File: config.mk
export PLATFORM = asap7
export DESIGN_NAME = audio_stream_ctrl
export DESIGN_NICKNAME = d
export VERILOG_FILES = /design/src/rtl/audio_stream_ctrl.sv
export SDC_FILE = /design/constraint.sdc
export NUM_CORES = 1
export LEC_CHECK = 0
export ABC_CLOCK_PERIOD_IN_PS = 360
export BUFFER_PORTS_ARGS = -buffer_cell BUFx2_ASAP7_75t_R
export CAP_MARGIN = 20
export CORE_ASPECT_RATIO = 0.8
export CORE_MARGIN = 1
export CORE_UTILIZATION = 49
export CORNER = TC
export DETAILED_ROUTE_END_ITERATION = 8
export PLACE_DENSITY = 0.78
export SETUP_SLACK_MARGIN = 5.0
export SKIP_CTS_REPAIR_TIMING = 1
export SYNTH_ARGS = -nofsm -noshare
export SYNTH_HDL_FRONTEND = slang
export SYNTH_SLANG_ARGS = --single-unit
export TNS_END_PERCENT = 5
File: constraint.sdc
# times in ps, capacitances in fF
create_clock -name clk_i -period 360 [get_ports clk_i]
set_clock_uncertainty 10 [all_clocks]
set_input_delay 36 -clock clk_i [delete_from_list [all_inputs] [get_ports clk_i]]
set_output_delay 36 -clock clk_i [all_outputs]
set_load 2 [all_outputs]
File: src/rtl/audio_stream_ctrl.sv
// Playback controller for the audio sample FIFO: occupancy tracking, priming,
// divider-paced sample pops, low-watermark refill request and underrun reporting.
module audio_stream_ctrl #(
    parameter int unsigned WIDTH  = 32,
    parameter int unsigned DEPTH  = 16,
    parameter int unsigned DIV_W  = 16,
    parameter int unsigned LOW_WM = 4,
    parameter int unsigned PRIME  = 8,
    localparam int unsigned LW    = $clog2(DEPTH + 1)
) (
    input  logic             clk_i,
    input  logic             rst_ni,
    input  logic             enable_i,
    input  logic [DIV_W-1:0] clk_div_i,
    input  logic             prod_wr_i,
    input  logic             fifo_full_i,
    input  logic             fifo_empty_i,
    input  logic [WIDTH-1:0] fifo_rdata_i,
    output logic             fifo_rd_en_o,
    output logic [WIDTH-1:0] sample_o,
    output logic             sample_valid_o,
    output logic             refill_req_o,
    output logic             underrun_o,
    output logic [15:0]      underrun_cnt_o,
    output logic [LW-1:0]    level_o
);

    localparam logic [LW-1:0] LEVEL_MAX = LW'(DEPTH);
    localparam logic [LW-1:0] WM_LVL    = LW'(LOW_WM);
    localparam logic [LW-1:0] PRIME_LVL = LW'(PRIME);

    typedef enum logic [1:0] {
        ST_IDLE,
        ST_PRIME,
        ST_RUN,
        ST_FETCH
    } state_e;

    state_e           state_q, state_d;
    logic [LW-1:0]    level_q, level_d;
    logic [DIV_W-1:0] cnt_q, cnt_d;
    logic [WIDTH-1:0] sample_q, sample_d;
    logic             valid_q, valid_d;
    logic             underrun_q, underrun_d;
    logic             refill_q, refill_d;
    logic [15:0]      ucnt_q, ucnt_d;
    logic [DIV_W-1:0] eff_div;
    logic             tick, rd_en, wr_acc, rd_acc;

    assign eff_div = (clk_div_i < DIV_W'(2)) ? DIV_W'(2) : clk_div_i;
    assign tick    = (cnt_q == '0);
    // Disable wins over a coincident tick so no sample is popped on the way to IDLE.
    assign rd_en   = enable_i && (state_q == ST_RUN) && tick && !fifo_empty_i;
    assign wr_acc  = prod_wr_i && !fifo_full_i;
    assign rd_acc  = rd_en && !fifo_empty_i;

    always_comb begin
        level_d = level_q;
        if (wr_acc && !rd_acc && (level_q != LEVEL_MAX)) begin
            level_d = level_q + LW'(1);
        end else if (rd_acc && !wr_acc && (level_q != '0)) begin
            level_d = level_q - LW'(1);
        end
        refill_d = (level_d <= WM_LVL);
    end

    always_comb begin
        state_d    = state_q;
        cnt_d      = cnt_q;
        sample_d   = sample_q;
        valid_d    = 1'b0;
        underrun_d = 1'b0;
        ucnt_d     = ucnt_q;
        if (!enable_i) begin
            state_d  = ST_IDLE;
            cnt_d    = '0;
            sample_d = '0;
        end else begin
            case (state_q)
                ST_IDLE: state_d = ST_PRIME;
                ST_PRIME: begin
                    if ((level_q >= PRIME_LVL) || fifo_full_i) begin
                        cnt_d   = eff_div;
                        state_d = ST_RUN;
                    end
                end
                ST_RUN: begin
                    if (tick) begin
                        cnt_d = eff_div;
                        if (!fifo_empty_i) begin
                            state_d = ST_FETCH;
                        end else begin
                            sample_d   = '0;
                            valid_d    = 1'b1;
                            underrun_d = 1'b1;
                            if (ucnt_q != '1) ucnt_d = ucnt_q + 16'd1;
                        end
                    end else begin
                        cnt_d = cnt_q - DIV_W'(1);
                    end
                end
                ST_FETCH: begin
                    sample_d = fifo_rdata_i;
                    valid_d  = 1'b1;
                    state_d  = ST_RUN;
                    if (!tick) cnt_d = cnt_q - DIV_W'(1);
                end
                default: state_d = ST_IDLE;
            endcase
        end
    end

    always_ff @(posedge clk_i) begin
        if (!rst_ni) begin
            state_q    <= ST_IDLE;
            level_q    <= '0;
            cnt_q      <= '0;
            sample_q   <= '0;
            valid_q    <= 1'b0;
            underrun_q <= 1'b0;
            refill_q   <= 1'b1;
            ucnt_q     <= '0;
        end else begin
            state_q    <= state_d;
            level_q    <= level_d;
            cnt_q      <= cnt_d;
            sample_q   <= sample_d;
            valid_q    <= valid_d;
            underrun_q <= underrun_d;
            refill_q   <= refill_d;
            ucnt_q     <= ucnt_d;
        end
    end

    assign fifo_rd_en_o   = rd_en;
    assign sample_o       = sample_q;
    assign sample_valid_o = valid_q;
    assign refill_req_o   = refill_q;
    assign underrun_o     = underrun_q;
    assign underrun_cnt_o = ucnt_q;
    assign level_o        = level_q;

endmodule
File: asap7_excerpts/config.mk
# Some lines of asap7/config.mk
# The design's config.mk overrides what is set with ?=.
export DONT_USE_CELLS          = *x1p*_ASAP7* *xp*_ASAP7*
export DONT_USE_CELLS          += SDF* ICG*
export PLACE_DENSITY ?= 0.60
export MIN_ROUTING_LAYER       ?= M2
export MIN_CLK_ROUTING_LAYER   ?= M4
export MAX_ROUTING_LAYER       ?= M7
File: asap7_excerpts/tech.lef
# Some lines of asap7/lef/asap7_tech_1x_201209.lef
LAYER M2
  TYPE ROUTING ;
  DIRECTION HORIZONTAL ;
  WIDTH 0.018 ;
  PITCH 0.045 0.036 ;
END M2
LAYER M3
  TYPE ROUTING ;
  DIRECTION VERTICAL ;
  PITCH 0.036 ;
  WIDTH 0.018 ;
END M3
LAYER M4
  TYPE ROUTING ;
  DIRECTION HORIZONTAL ;
  PITCH 0.048 ;
  WIDTH 0.024 ;
END M4
LAYER M5
  TYPE ROUTING ;
  DIRECTION VERTICAL ;
  PITCH 0.048 ;
  WIDTH 0.024 ;
END M5
LAYER M6
  TYPE ROUTING ;
  DIRECTION HORIZONTAL ;
  PITCH 0.064 ;
  WIDTH 0.032 ;
END M6
LAYER M7
  TYPE ROUTING ;
  DIRECTION VERTICAL ;
  PITCH 0.064 ;
  WIDTH 0.032 ;
  TYPE ROUTING ;
  DIRECTION VERTICAL ;
END M7
# Some lines of asap7/lef/asap7sc7p5t_28_R_1x_220121a.lef
SITE asap7sc7p5t
  CLASS CORE ;
  SIZE 0.054 BY 0.270 ;
END asap7sc7p5t
File: asap7_excerpts/setRC.tcl
# Some lines of asap7/setRC.tcl
# kohm/um and fF/um, for estimates until the routed wires are extracted.
set_layer_rc -layer M2 -resistance 4.62311E-02 -capacitance 1.84542E-01
set_layer_rc -layer M3 -resistance 3.63251E-02 -capacitance 1.53955E-01
set_layer_rc -layer M4 -resistance 2.03083E-02 -capacitance 1.89434E-01
set_layer_rc -layer M5 -resistance 1.93005E-02 -capacitance 1.71593E-01
set_layer_rc -layer M6 -resistance 1.18619E-02 -capacitance 1.76146E-01
set_layer_rc -layer M7 -resistance 1.25311E-02 -capacitance 1.47030E-01
set_wire_rc -signal -resistance 3.23151E-02 -capacitance 1.73323E-01
set_wire_rc -clock -resistance 5.13971E-02 -capacitance 1.44549E-01
File: asap7_excerpts/cells.lib
/* An excerpt, not the whole library; the values are those that the flow read. Cells: for some kinds
   of gate, the type with the most instances after synthesis of run 1. Some cells of the worst setup
   path after layout of run 1 are included. Delay tables are given for some arcs of that path, cut
   to the rows and columns near its slews and loads. All files have the units and conditions of the
   first. Other cells, attributes and tables are omitted. */
/* asap7/lib/NLDM/asap7sc7p5t_AO_RVT_TT_nldm_211120.lib.gz */
library (asap7sc7p5t_AO_RVT_TT_nldm_211120) {
  delay_model : table_lookup;
  capacitive_load_unit (1,ff);
  leakage_power_unit : "1pW";
  time_unit : "1ps";
  voltage_unit : "1V";
  nom_temperature : 25;
  nom_voltage : 0.7;
  operating_conditions (PVT_0P7V_25C) {
    process : 1;
    temperature : 25;
    voltage : 0.7;
  }
  lu_table_template (delay_template_7x7_x1) {
    variable_1 : input_net_transition;
    variable_2 : total_output_net_capacitance;
  }
  cell (AO32x1_ASAP7_75t_R) {
    area : 0.11664;
    leakage_power () {
      value : 118.948;
    }
    pin (Y) {
      direction : output;
      function : "(A1 * A2 * A3) + (B1 * B2)";
    }
    pin (A1) {
      direction : input;
      capacitance : 0.502399;
    }
    pin (A2) {
      direction : input;
      capacitance : 0.416872;
    }
    pin (A3) {
      direction : input;
      capacitance : 0.465327;
    }
    pin (B1) {
      direction : input;
      capacitance : 0.443051;
    }
    pin (B2) {
      direction : input;
      capacitance : 0.401133;
    }
  }
  cell (AOI21x1_ASAP7_75t_R) {
    area : 0.11664;
    pin (Y) {
      direction : output;
      function : "(!A1 * !B) + (!A2 * !B)";
      timing () {
        related_pin : "A2";
        timing_sense : negative_unate;
        timing_type : combinational;
        cell_rise (delay_template_7x7_x1) {
          index_1 ("10, 20, 40");
          index_2 ("0.36, 0.72, 1.44");
          values ( \
            "10.205, 11.6247, 14.4887", \
            "12.4691, 14.1163, 17.1697", \
            "15.6743, 17.6764, 21.3561" \
          );
        }
      }
    }
    pin (A1) {
      direction : input;
      capacitance : 1.11252;
    }
    pin (A2) {
      direction : input;
      capacitance : 0.963289;
    }
    pin (B) {
      direction : input;
      capacitance : 1.13437;
    }
  }
}
/* asap7/lib/NLDM/asap7sc7p5t_INVBUF_RVT_TT_nldm_220122.lib.gz */
library (asap7sc7p5t_INVBUF_RVT_TT_nldm_211120) {
  cell (BUFx2_ASAP7_75t_R) {
    area : 0.0729;
    leakage_power () {
      value : 136.426;
    }
    pin (Y) {
      direction : output;
      function : "A";
    }
    pin (A) {
      direction : input;
      capacitance : 0.534279;
    }
  }
  cell (INVx1_ASAP7_75t_R) {
    area : 0.04374;
    leakage_power () {
      value : 51.1588;
    }
    pin (Y) {
      direction : output;
      function : "!A";
    }
    pin (A) {
      direction : input;
      capacitance : 0.619928;
    }
  }
}
/* asap7/lib/NLDM/asap7sc7p5t_SEQ_RVT_TT_nldm_220123.lib */
library (asap7sc7p5t_SEQ_RVT_TT_nldm_220123) {
  lu_table_template (delay_template_7x7) {
    variable_1 : input_net_transition;
    variable_2 : total_output_net_capacitance;
  }
  cell (DFFHQNx1_ASAP7_75t_R) {
    area : 0.2916;
    leakage_power () {
      value : 229.737;
    }
    pin (QN) {
      direction : output;
      function : "IQN";
      timing () {
        related_pin : "CLK";
        timing_sense : non_unate;
        timing_type : rising_edge;
        cell_rise (delay_template_7x7) {
          index_1 ("10, 20, 40");
          index_2 ("1.44, 2.88");
          values ( \
            "53.4897, 61.4278", \
            "56.7494, 64.6866", \
            "62.1524, 70.0953" \
          );
        }
      }
    }
    pin (CLK) {
      direction : input;
      capacitance : 0.474736;
    }
    pin (D) {
      direction : input;
      capacitance : 0.558822;
    }
    ff (IQN,IQNN) {
      clocked_on : "CLK";
      next_state : "!D";
    }
  }
}
/* asap7/lib/NLDM/asap7sc7p5t_SIMPLE_RVT_TT_nldm_211120.lib.gz */
library (asap7sc7p5t_SIMPLE_RVT_TT_nldm_211120) {
  lu_table_template (delay_template_7x7_x1) {
    variable_1 : input_net_transition;
    variable_2 : total_output_net_capacitance;
  }
  cell (AND2x2_ASAP7_75t_R) {
    area : 0.08748;
    leakage_power () {
      value : 149.786;
    }
    pin (Y) {
      direction : output;
      function : "(A * B)";
    }
    pin (A) {
      direction : input;
      capacitance : 0.483326;
    }
    pin (B) {
      direction : input;
      capacitance : 0.526322;
    }
  }
  cell (AND4x1_ASAP7_75t_R) {
    area : 0.10206;
    pin (Y) {
      direction : output;
      function : "(A * B * C * D)";
      timing () {
        related_pin : "C";
        timing_sense : positive_unate;
        timing_type : combinational;
        cell_rise (delay_template_7x7_x1) {
          index_1 ("10, 20, 40");
          index_2 ("0.72, 1.44, 2.88");
          values ( \
            "30.149, 34.2981, 41.2794", \
            "31.9729, 36.1195, 43.0939", \
            "35.315, 39.5005, 46.5106" \
          );
        }
      }
    }
    pin (A) {
      direction : input;
      capacitance : 0.59462;
    }
    pin (B) {
      direction : input;
      capacitance : 0.552521;
    }
    pin (C) {
      direction : input;
      capacitance : 0.549304;
    }
    pin (D) {
      direction : input;
      capacitance : 0.567779;
    }
  }
  cell (NAND2x1_ASAP7_75t_R) {
    area : 0.08748;
    pin (Y) {
      direction : output;
      function : "(!A) + (!B)";
      timing () {
        related_pin : "A";
        timing_sense : negative_unate;
        timing_type : combinational;
        cell_fall (delay_template_7x7_x1) {
          index_1 ("20, 40, 80");
          index_2 ("1.44, 2.88, 5.76");
          values ( \
            "13.1409, 17.5877, 25.8649", \
            "16.3091, 21.5071, 30.6774", \
            "20.5129, 27.1652, 38.1793" \
          );
        }
      }
    }
    pin (A) {
      direction : input;
      capacitance : 0.990183;
    }
    pin (B) {
      direction : input;
      capacitance : 0.990331;
    }
  }
  cell (OR3x1_ASAP7_75t_R) {
    area : 0.08748;
    pin (Y) {
      direction : output;
      function : "(A) + (B) + (C)";
      timing () {
        related_pin : "A";
        timing_sense : positive_unate;
        timing_type : combinational;
        cell_fall (delay_template_7x7_x1) {
          index_1 ("20, 40");
          index_2 ("0.72, 1.44, 2.88");
          values ( \
            "29.6559, 33.2429, 39.1567", \
            "35.1281, 38.7962, 44.7739" \
          );
        }
      }
      timing () {
        related_pin : "C";
        timing_sense : positive_unate;
        timing_type : combinational;
        cell_fall (delay_template_7x7_x1) {
          index_1 ("10, 20, 40");
          index_2 ("0.72, 1.44, 2.88, 5.76, 11.52");
          values ( \
            "29.074, 32.6708, 38.621, 48.8835, 68.0187", \
            "31.1625, 34.7543, 40.6799, 50.9759, 70.111", \
            "34.8504, 38.4776, 44.4442, 54.7112, 73.8859" \
          );
        }
      }
    }
    pin (A) {
      direction : input;
      capacitance : 0.591509;
    }
    pin (B) {
      direction : input;
      capacitance : 0.553062;
    }
    pin (C) {
      direction : input;
      capacitance : 0.553348;
    }
  }
  cell (OR5x1_ASAP7_75t_R) {
    area : 0.11664;
    pin (Y) {
      direction : output;
      function : "(A) + (B) + (C) + (D) + (E)";
      timing () {
        related_pin : "D";
        timing_sense : positive_unate;
        timing_type : combinational;
        cell_fall (delay_template_7x7_x1) {
          index_1 ("20, 40");
          index_2 ("1.44, 2.88, 5.76");
          values ( \
            "52.3726, 59.6515, 71.5095", \
            "55.9351, 63.1926, 75.0521" \
          );
        }
      }
    }
    pin (A) {
      direction : input;
      capacitance : 0.516661;
    }
    pin (B) {
      direction : input;
      capacitance : 0.469667;
    }
    pin (C) {
      direction : input;
      capacitance : 0.468006;
    }
    pin (D) {
      direction : input;
      capacitance : 0.468636;
    }
    pin (E) {
      direction : input;
      capacitance : 0.505944;
    }
  }
}
# Cells and area after synthesis of run 1, for the excerpt's cell types
# synth_cells_by_type
cell	count	area_um2
DFFHQNx1	74	21.578
INVx1	74	3.237
AND2x2	59	5.161
AO32x1	42	4.899
BUFx2	24	1.750
OR3x1	15	1.312
NAND2x1	12	1.050
AOI21x1	10	1.166
AND4x1	6	0.612
OR5x1	5	0.583
other types (23)	114	12.597
all cells	435	53.946

# Slew, load and delay along the final worst setup path of run 1
# Extracted parasitics: loads include the wires, and delays are computed at the effective capacitance, not at the whole load.
# layout_launch
kind	flip-flop to flip-flop
launch_clk_at_ps	62.9
# layout_path_arcs
cell	arc	edges	input_wire_delay_ps	input_slew_ps	output_load_fF	arc_delay_ps
DFFHQNx1	CLK -> QN	rise -> rise	0.0	24.5	2.48	63.7
AND4x1	C -> Y	rise -> rise	0.1	34.1	2.69	44.4
NAND2x1	A -> Y	rise -> fall	0.4	32.2	2.44	18.3
OR5x1	D -> Y	fall -> fall	0.3	22.4	2.89	59.9
OR3x1	A -> Y	fall -> fall	0.4	32.3	1.38	36.3
OR3x1	C -> Y	fall -> fall	0.1	16.8	3.84	43.3
OR3x1	C -> Y	fall -> fall	0.2	34.1	1.68	38.3
AOI21x1	A2 -> Y	fall -> rise	0.1	19.2	0.62	13.4
# layout_capture
arrival_time_ps	382.1
required_ps	400.4
path_slack_ps	18.2

==> metrics.md, run 1 <==
| Metric | Value |
|---|---|
| Drt wl/cell | `1.80 um` |
| # H-tree levels | `3` |
| Post-Route WL | `1190 um` |
| Max-slew headroom | `72.0%` |
| P_leak | `69.4 nW` |
| Total CTS buffers | `9` |
| Main synth FF type | `DFFHQNx1` |
| Final hold slack | `3.30 ps` |
| Synth unique cells | `33` |
| Fillers | `559` |
| Fraction of registers with async set/reset | `0%` |
| Area Overhead vs Synth | `28.1%` |
| WP data required | `400 ps` |
| Post-Synthesis Net Count | `489` |
| Slowest cell on the critical path | `DFFHQNx1` |
| VDD IR-drop max | `0.00235 V` |
| Post-DP HPWL | `894 um` |
| Sequential fraction of the synthesis area | `40.0%` |
| Die Y | `11.4 um` |
| DRC violation total after the first TritonRoute iteration | `74` |
| Largest net degree at the start of global routing | `34` |
| Syn Inst Count | `435` |
| TNS Setup | `0 ps` |
| Max clock buf depth | `2` |
| Min Tclk post-route | `342 ps` |
| Clock Latency Late Sink | `63 ps` |
| Drt via density | `6.79` |
| Number of global-route vias before repair | `4013` |
| I/O Pins | `111` |
| Layout net count | `642` |
| Max Cap Viol | `0` |
| Die width | `13.7 um` |
| Power per cell area | `7510 nW/um^2` |
| DRT antenna net count | `0` |
| Mapped Area | `53.9 sq um` |
| Final setup vio count | `0` |
| Crit path launch type | `flop` |
| Status | `finished, final reports clean` |
| CP Class | `reg2reg` |
| Total Routing Usage GR | `9.13%` |
| CP peak stage delay | `64 ps` |
| CORE AREA | `107 sq um` |
| DRC violation count after routing | `0` |
| Mean area per synthesized cell | `0.124 sq um` |
| RSZ-0062 raised after global routing | `false` |
| Post-Layout Cell Count | `661` |
| Top post-synthesis cells by count | `DFFHQNx1 (74), INVx1 (74), AND2x2 (59)` |
| First-pass GRT wire length | `1850 um` |
| CTS tree | `built` |
| First drt pass iteration count | `3` |
| Final core utilization | `64.5%` |
| Total die area | `156 sq um` |
| Antenna cells | `0` |
| CP dominant cell by count | `OR3x1` |
| Fraction of layout cells with a size suffix above 1 | `46.0%` |
| Port Buf Inserts | `110` |
| Max Slew Vio Count | `0` |
| Crit path cell chain | `AND4x1, NAND2x1, OR5x1, OR3x1, OR3x1, OR3x1, AOI21x1` |
| Clock Pin Slew Worst Setup and Hold Paths | `25 ps` |
| Synth area leaders | `DFFHQNx1 (40%), AND2x2 (9.6%), AO32x1 (9.1%)` |
| Data arrival, critical path | `382 ps` |
| #FFs+latches synth | `74` |
| CP endpoint kind | `flop` |
| # rows | `34` |
| Synth top area share | `40.0%` |
| Worst hold path type | `in2reg` |
| Gr ovfl total | `0` |
| Starting Density | `50.4%` |
| GP Congestion | `0.564` |
| Area leader, netlist | `DFFHQNx1` |
| Worst-Margin Slew | `89.5 ps` |
| Ys Warns | `1` |
| Period utilization | `94.9%` |
| Clk sinks | `74` |
| Peak Freq | `2930 MHz` |
| Inst Count DP | `612` |
| Final Hold Viols | `0` |
| Clk root buf | `BUFx4` |
| CP max FO | `4` |
| Via count of the routed design | `4491` |
## worst paths after layout
check,slack [ps],endpoint,from,depth (start not counted)
setup / recovery,18,underrun_cnt_o[11]$_SDFFE_PN0P_,cnt_q[10]$_SDFFE_PN0P_,7
hold / removal,3,sample_o[1]$_SDFFE_PN0P_,fifo_rdata_i[1],3
setup reg to reg,18,underrun_cnt_o[11]$_SDFFE_PN0P_,cnt_q[10]$_SDFFE_PN0P_,7
hold reg to reg,47,underrun_cnt_o[11]$_SDFFE_PN0P_,underrun_cnt_o[11]$_SDFFE_PN0P_,1
## through the flow
stage	power (mW)	instance area, sq um	setup slack, ps
detailed placement	0.317	64.2	17.6
global route	0.532	69.1	8.26
CTS	0.514	66.7	18.5
finish	0.519	69.1	18.2
floorplan	0.300	53.9	9.98
global placement	0.317	64.2	21.2
## worst max-delay path, delay by kind of cell (launching register included)
family / cells / cell delay, ps
simple gates: 6 / 241
flops: 1 / 64
compound gates: 1 / 13
## cell families (layout without fill, tap and decap cells)
logic type / after synthesis / count (layout) / synth area share [%]
flops: 74 / 74 / 40.0
xor+xnor: 9 / 9 / 2.70
compound gates: 113 / 113 / 23.9
simple gates: 140 / 140 / 23.9
buf+inv: 99 / 257 / 9.51
## report_power, final
part           total (mW)  leakage, nW  internal, mW  switching (mW)
combinational      0.0671         50.1        0.0333          0.0337
sequential          0.246         16.2         0.245         0.00177
clock               0.205         3.08         0.114          0.0911
## placed cells by master (no fill, tap or decap), types with 8 or more instances in the layout
cell type	netlist	layout
OAI21x1	13	13
AOI21x1	10	10
BUFx2	24	143
BUFx4	0	9
BUFx3	0	23
DFFHQNx1	74	74
NOR2x1	12	12
AO32x1	42	42
OA21x2	10	10
AND2x2	59	59
OR3x1	15	15
AO21x1	23	23
INVx1	74	74
NAND2x1	12	12
XNOR2x2	8	8
AND3x1	18	18
## layout make-up
| type | instances | area, sq um | area share (%) |
|---|---|---|---|
| clock buffers | 13 | 2.03 | 2.93 |
| multi-input cells | 262 | 27.2 | 39.4 |
| inverters | 74 | 3.24 | 4.68 |
| well taps | 68 | 1.98 | 2.87 |
| clock inverters | 3 | 0.467 | 0.675 |
| flip-flops and latches | 74 | 21.6 | 31.2 |
| repair buffers | 167 | 12.6 | 18.2 |
## metal layers
metal / GRT usage [%] / vias up / share of wire, % / wire (um)
M6: 0 / 0 / 0 / 0
M7: 0 / - / 0 / 0
M4: 3.55 / 54 / 11 / 125
M3: 16.7 / 321 / 45 / 531
M5: 2.69 / 0 / 3.2 / 38
M2: 21.7 / 2307 / 41 / 491
M1: - / 1809 / - / -
## registers in the layout, summed over array words and instances (netlist names)
name	count
sample_o	32
refill_req_o	1
sample_valid_o	1
underrun_cnt_o	16
underrun_o	1
state_q	2
cnt_q	16
level_o	5
Power figures use the tool's default switching activity.
==> inputs of run 2 (changes only) <==
--- a/config.mk
+++ b/config.mk
@@ -5,15 +5,16 @@
 export SDC_FILE = /design/constraint.sdc
 export NUM_CORES = 1
 export LEC_CHECK = 0
+export ABC_AREA = 1
 export ABC_CLOCK_PERIOD_IN_PS = 360
 export BUFFER_PORTS_ARGS = -buffer_cell BUFx2_ASAP7_75t_R
 export CAP_MARGIN = 20
 export CORE_ASPECT_RATIO = 0.8
 export CORE_MARGIN = 1
-export CORE_UTILIZATION = 49
+export CORE_UTILIZATION = 50
 export CORNER = TC
 export DETAILED_ROUTE_END_ITERATION = 8
-export PLACE_DENSITY = 0.78
+export PLACE_DENSITY = 0.79
 export SETUP_SLACK_MARGIN = 5.0
 export SKIP_CTS_REPAIR_TIMING = 1
 export SYNTH_ARGS = -nofsm -noshare
==> run 2 against run 1 <==
Via count rose by 4.9%. Maximum frequency about the same. Worst setup slack lost 0.17 ps. Register-to-register slack improved by 5 ps. Global-route usage decreased by 0.41 points. Critical endpoint is now fifo_rd_en_o. Largest cell class unchanged. Largest power group unchanged.
==> metrics.md, run 2 <==
| Metric | Value |
|---|---|
| Slowest cell on the critical path | `DFFHQNx1 (unchanged)` |
| CORE AREA | `115 sq um (was 107 sq um)` |
| Synth top area share | `36.3% (was 40.0%)` |
| Max Slew Vio Count | `0 (unchanged)` |
| Fraction of registers with async set/reset | `0% (unchanged)` |
| Worst-Margin Slew | `127 ps (was 89.5 ps)` |
| Total power | `0.529 mW (was 0.519 mW)` |
| Area leader, netlist | `DFFHQNx1 (unchanged)` |
| CP max FO | `8 (was 4)` |
| Top post-synthesis cells by count | `INVx1 (84), DFFHQNx1 (74), AND2x2 (44) (was DFFHQNx1 (74), INVx1 (74), AND2x2 (59))` |
| Top-count cell post-synth | `INVx1` |
| Fraction of layout cells with a size suffix above 1 | `42.2% (was 46.0%)` |
| Peak Freq | `2920 MHz (was 2930 MHz)` |
| CP peak stage delay | `69 ps (was 64 ps)` |
| GP Congestion | `0.573 (was 0.564)` |
| Number of global-route vias before repair | `4280 (was 4013)` |
| Seq. cell area | `21.6 sq um (unchanged)` |
| Period utilization | `95.0% (was 94.9%)` |
| RSZ-0062 raised after global routing | `false (unchanged)` |
| I/O Pins | `111 (unchanged)` |
| CP dominant cell by count | `NAND2x1 (was OR3x1)` |
| Max Cap Viol | `0 (unchanged)` |
| Data arrival, critical path | `296 ps (was 382 ps)` |
| # H-tree levels | `3 (unchanged)` |
| Fillers | `595 (was 559)` |
| # rows | `35 (was 34)` |
| Total die area | `167 sq um (was 156 sq um)` |
| P_leak | `70.0 nW (was 69.4 nW)` |
| Clk root buf | `BUFx4 (unchanged)` |
| Clock Latency Late Sink | `65 ps (was 63 ps)` |
| Ys Warns | `1 (unchanged)` |
| Die width | `14.2 um (was 13.7 um)` |
| Post-Synthesis Net Count | `546 (was 489)` |
| Antenna cells | `0 (unchanged)` |
| Max-slew headroom | `60.5% (was 72.0%)` |
| Mapped Area | `59.5 sq um (was 53.9 sq um)` |
| Syn Inst Count | `492 (was 435)` |
| Clock Pin Slew Worst Setup and Hold Paths | `27 ps (was 25 ps)` |
| Port Buf Inserts | `110 (unchanged)` |
| Status | `finished, final reports clean (unchanged)` |
| Main synth FF type | `DFFHQNx1 (unchanged)` |
| CP delay by family, top | `simple AND/OR/NAND/NOR gates (unchanged)` |
| Final Hold Viols | `0 (unchanged)` |
| Die Y | `11.8 um (was 11.4 um)` |
| Area Overhead vs Synth | `24.4% (was 28.1%)` |
| DRC violation count after routing | `0 (unchanged)` |
| Crit path cell chain | `NAND2x1, NOR2x1, NAND2x1, BUFx3, NOR3x2, BUFx2 (was AND4x1, NAND2x1, OR5x1, OR3x1, OR3x1, OR3x1, AOI21x1)` |
| Largest net degree at the start of global routing | `37 (was 34)` |
| Via count of the routed design | `4712 (was 4491)` |
| Clk sinks | `74 (unchanged)` |
| Synth unique cells | `31 (was 33)` |
| Gr ovfl total | `0 (unchanged)` |
| Power per cell area | `7160 nW/um^2 (was 7510 nW/um^2)` |
| Min Tclk post-route | `342 ps (about the same)` |
| Worst hold path type | `in2reg (unchanged)` |
| #FFs+latches synth | `74 (unchanged)` |
| Drt wl/cell | `1.69 um (was 1.80 um)` |
| Crit path launch type | `flop (unchanged)` |
| Most frequent cells in the layout | `BUFx2 (148), INVx1 (84), DFFHQNx1 (74) (was BUFx2 (143), INVx1 (74), DFFHQNx1 (74))` |
| CTS tree | `built (unchanged)` |
| Synth area leaders | `DFFHQNx1 (36%), AND2x2 (6.5%), AOI21x1 (6.5%) (was DFFHQNx1 (40%), AND2x2 (9.6%), AO32x1 (9.1%))` |
| DRC violation total after the first TritonRoute iteration | `117 (was 74)` |
| VDD IR-drop max | `0.00288 V (was 0.00235 V)` |
| Total CTS buffers | `9 (unchanged)` |
| Sequential fraction of the synthesis area | `36.3% (was 40.0%)` |
| CP endpoint kind | `output port (was flop)` |
| CP Class | `reg2out (was reg2reg)` |
| Post-Route WL | `1220 um (was 1190 um)` |
| Commonest non-fill, non-tap cell in the layout | `BUFx2 (unchanged)` |
| First-pass GRT wire length | `1890 um (was 1850 um)` |
| Post-DP HPWL | `897 um (was 894 um)` |
| Final setup vio count | `0 (unchanged)` |
| DRT antenna net count | `0 (unchanged)` |
| Drt via density | `6.54 (was 6.79)` |
| Combined area of the multi-input logic cells | `32.2 sq um (was 27.2 sq um)` |
| Layout net count | `700 (was 642)` |
| Max reg flops | `32 (unchanged)` |
| First drt pass iteration count | `4 (was 3)` |
| Max clock buf depth | `2 (unchanged)` |
| Mean area per synthesized cell | `0.121 sq um (was 0.124 sq um)` |
| TNS Setup | `0 ps (unchanged)` |
| Total Routing Usage GR | `8.72% (was 9.13%)` |
| Starting Density | `51.8% (was 50.4%)` |
| WP data required | `314 ps (was 400 ps)` |
| WP buf/inv | `2 (was 0)` |
## run 2: cell type report
type | count | share of cell area (%)
clock buffers | 12 | 1.95
clock inverters | 4 | 0.513
inverters | 88 | 5.30
multi-input cells | 308 | 43.5
flip-flops and latches | 74 | 29.2
well taps | 70 | 2.76
repair buffers | 165 | 16.8
## run 2: routing by layer
metal | track usage, % | routed length, um | share of wire [%]
M4 | 3.34 | 147 | 12
M5 | 3.64 | 58 | 4.8
M2 | 20.5 | 473 | 39
M3 | 15.6 | 540 | 44
M7 | 0 | 0 | 0
M6 | 0 | 0 | 0
## run 2: worst reg2reg max path, stage delays in order, from the launching register on
cell and delay [ps]:
DFFHQNx1 74, NOR2x2 23, NAND2x2 19, OR3x2 25, NOR2x2 17, NAND2x2 25, NOR2x2 18, NAND2x2 23
NAND2x2 21, BUFx6f 30, OR2x2 30, AOI21x1 11
## run 2: power by group
part           leakage (nW)  internal (mW)  total, mW  switching (mW)
logic                  51.5         0.0477      0.105          0.0570
registers              16.2          0.247      0.251         0.00409
clock network          2.29         0.0794      0.174          0.0941
## run 2: stage by stage
| step | cell area (sq um) | setup WS (ps) | util, % | cells | hold slack (ps) |
|---|---|---|---|---|---|
| final | 73.9 | 18.1 | 64.4 | 721 | 1.43 |
| after detailed placement | 69.3 | 21.6 | 60.4 | 667 | 44.0 |
| after global routing | 73.9 | 7.05 | 64.4 | 721 | -0.675 |
| after CTS | 71.2 | 16.6 | 62.0 | 683 | -18.0 |
| after global placement | 69.3 | 25.1 | 60.4 | 667 | 43.6 |
| after floorplan | 59.5 | 30.4 | - | 492 | 33.5 |
## run 2: path summary, 6_finish.rpt
| check | start | end | slack, ps | cells past startpoint |
|---|---|---|---|---|
| setup reg to reg | underrun_cnt_o[1]$_SDFFE_PN0P_ | underrun_cnt_o[9]$_SDFFE_PN0P_ | 23 | 11 |
| hold reg to reg | underrun_cnt_o[9]$_SDFFE_PN0P_ | underrun_cnt_o[9]$_SDFFE_PN0P_ | 44 | 1 |
| hold / removal | clk_div_i[15] | cnt_q[15]$_SDFFE_PN0P_ | 1 | 4 |
| setup / recovery | cnt_q[9]$_SDFFE_PN0P_ | fifo_rd_en_o | 18 | 6 |
## run 2: kinds of logic (layout without fill, tap and decap cells)
| family | after synthesis | after routing | share of synthesized area (%) |
|---|---|---|---|
| simple gates | 164 | 164 | 26.5 |
| xor+xnor | 11 | 11 | 2.97 |
| flops | 74 | 74 | 36.3 |
| compound gates | 133 | 133 | 24.6 |
| buf+inv | 110 | 269 | 9.59 |
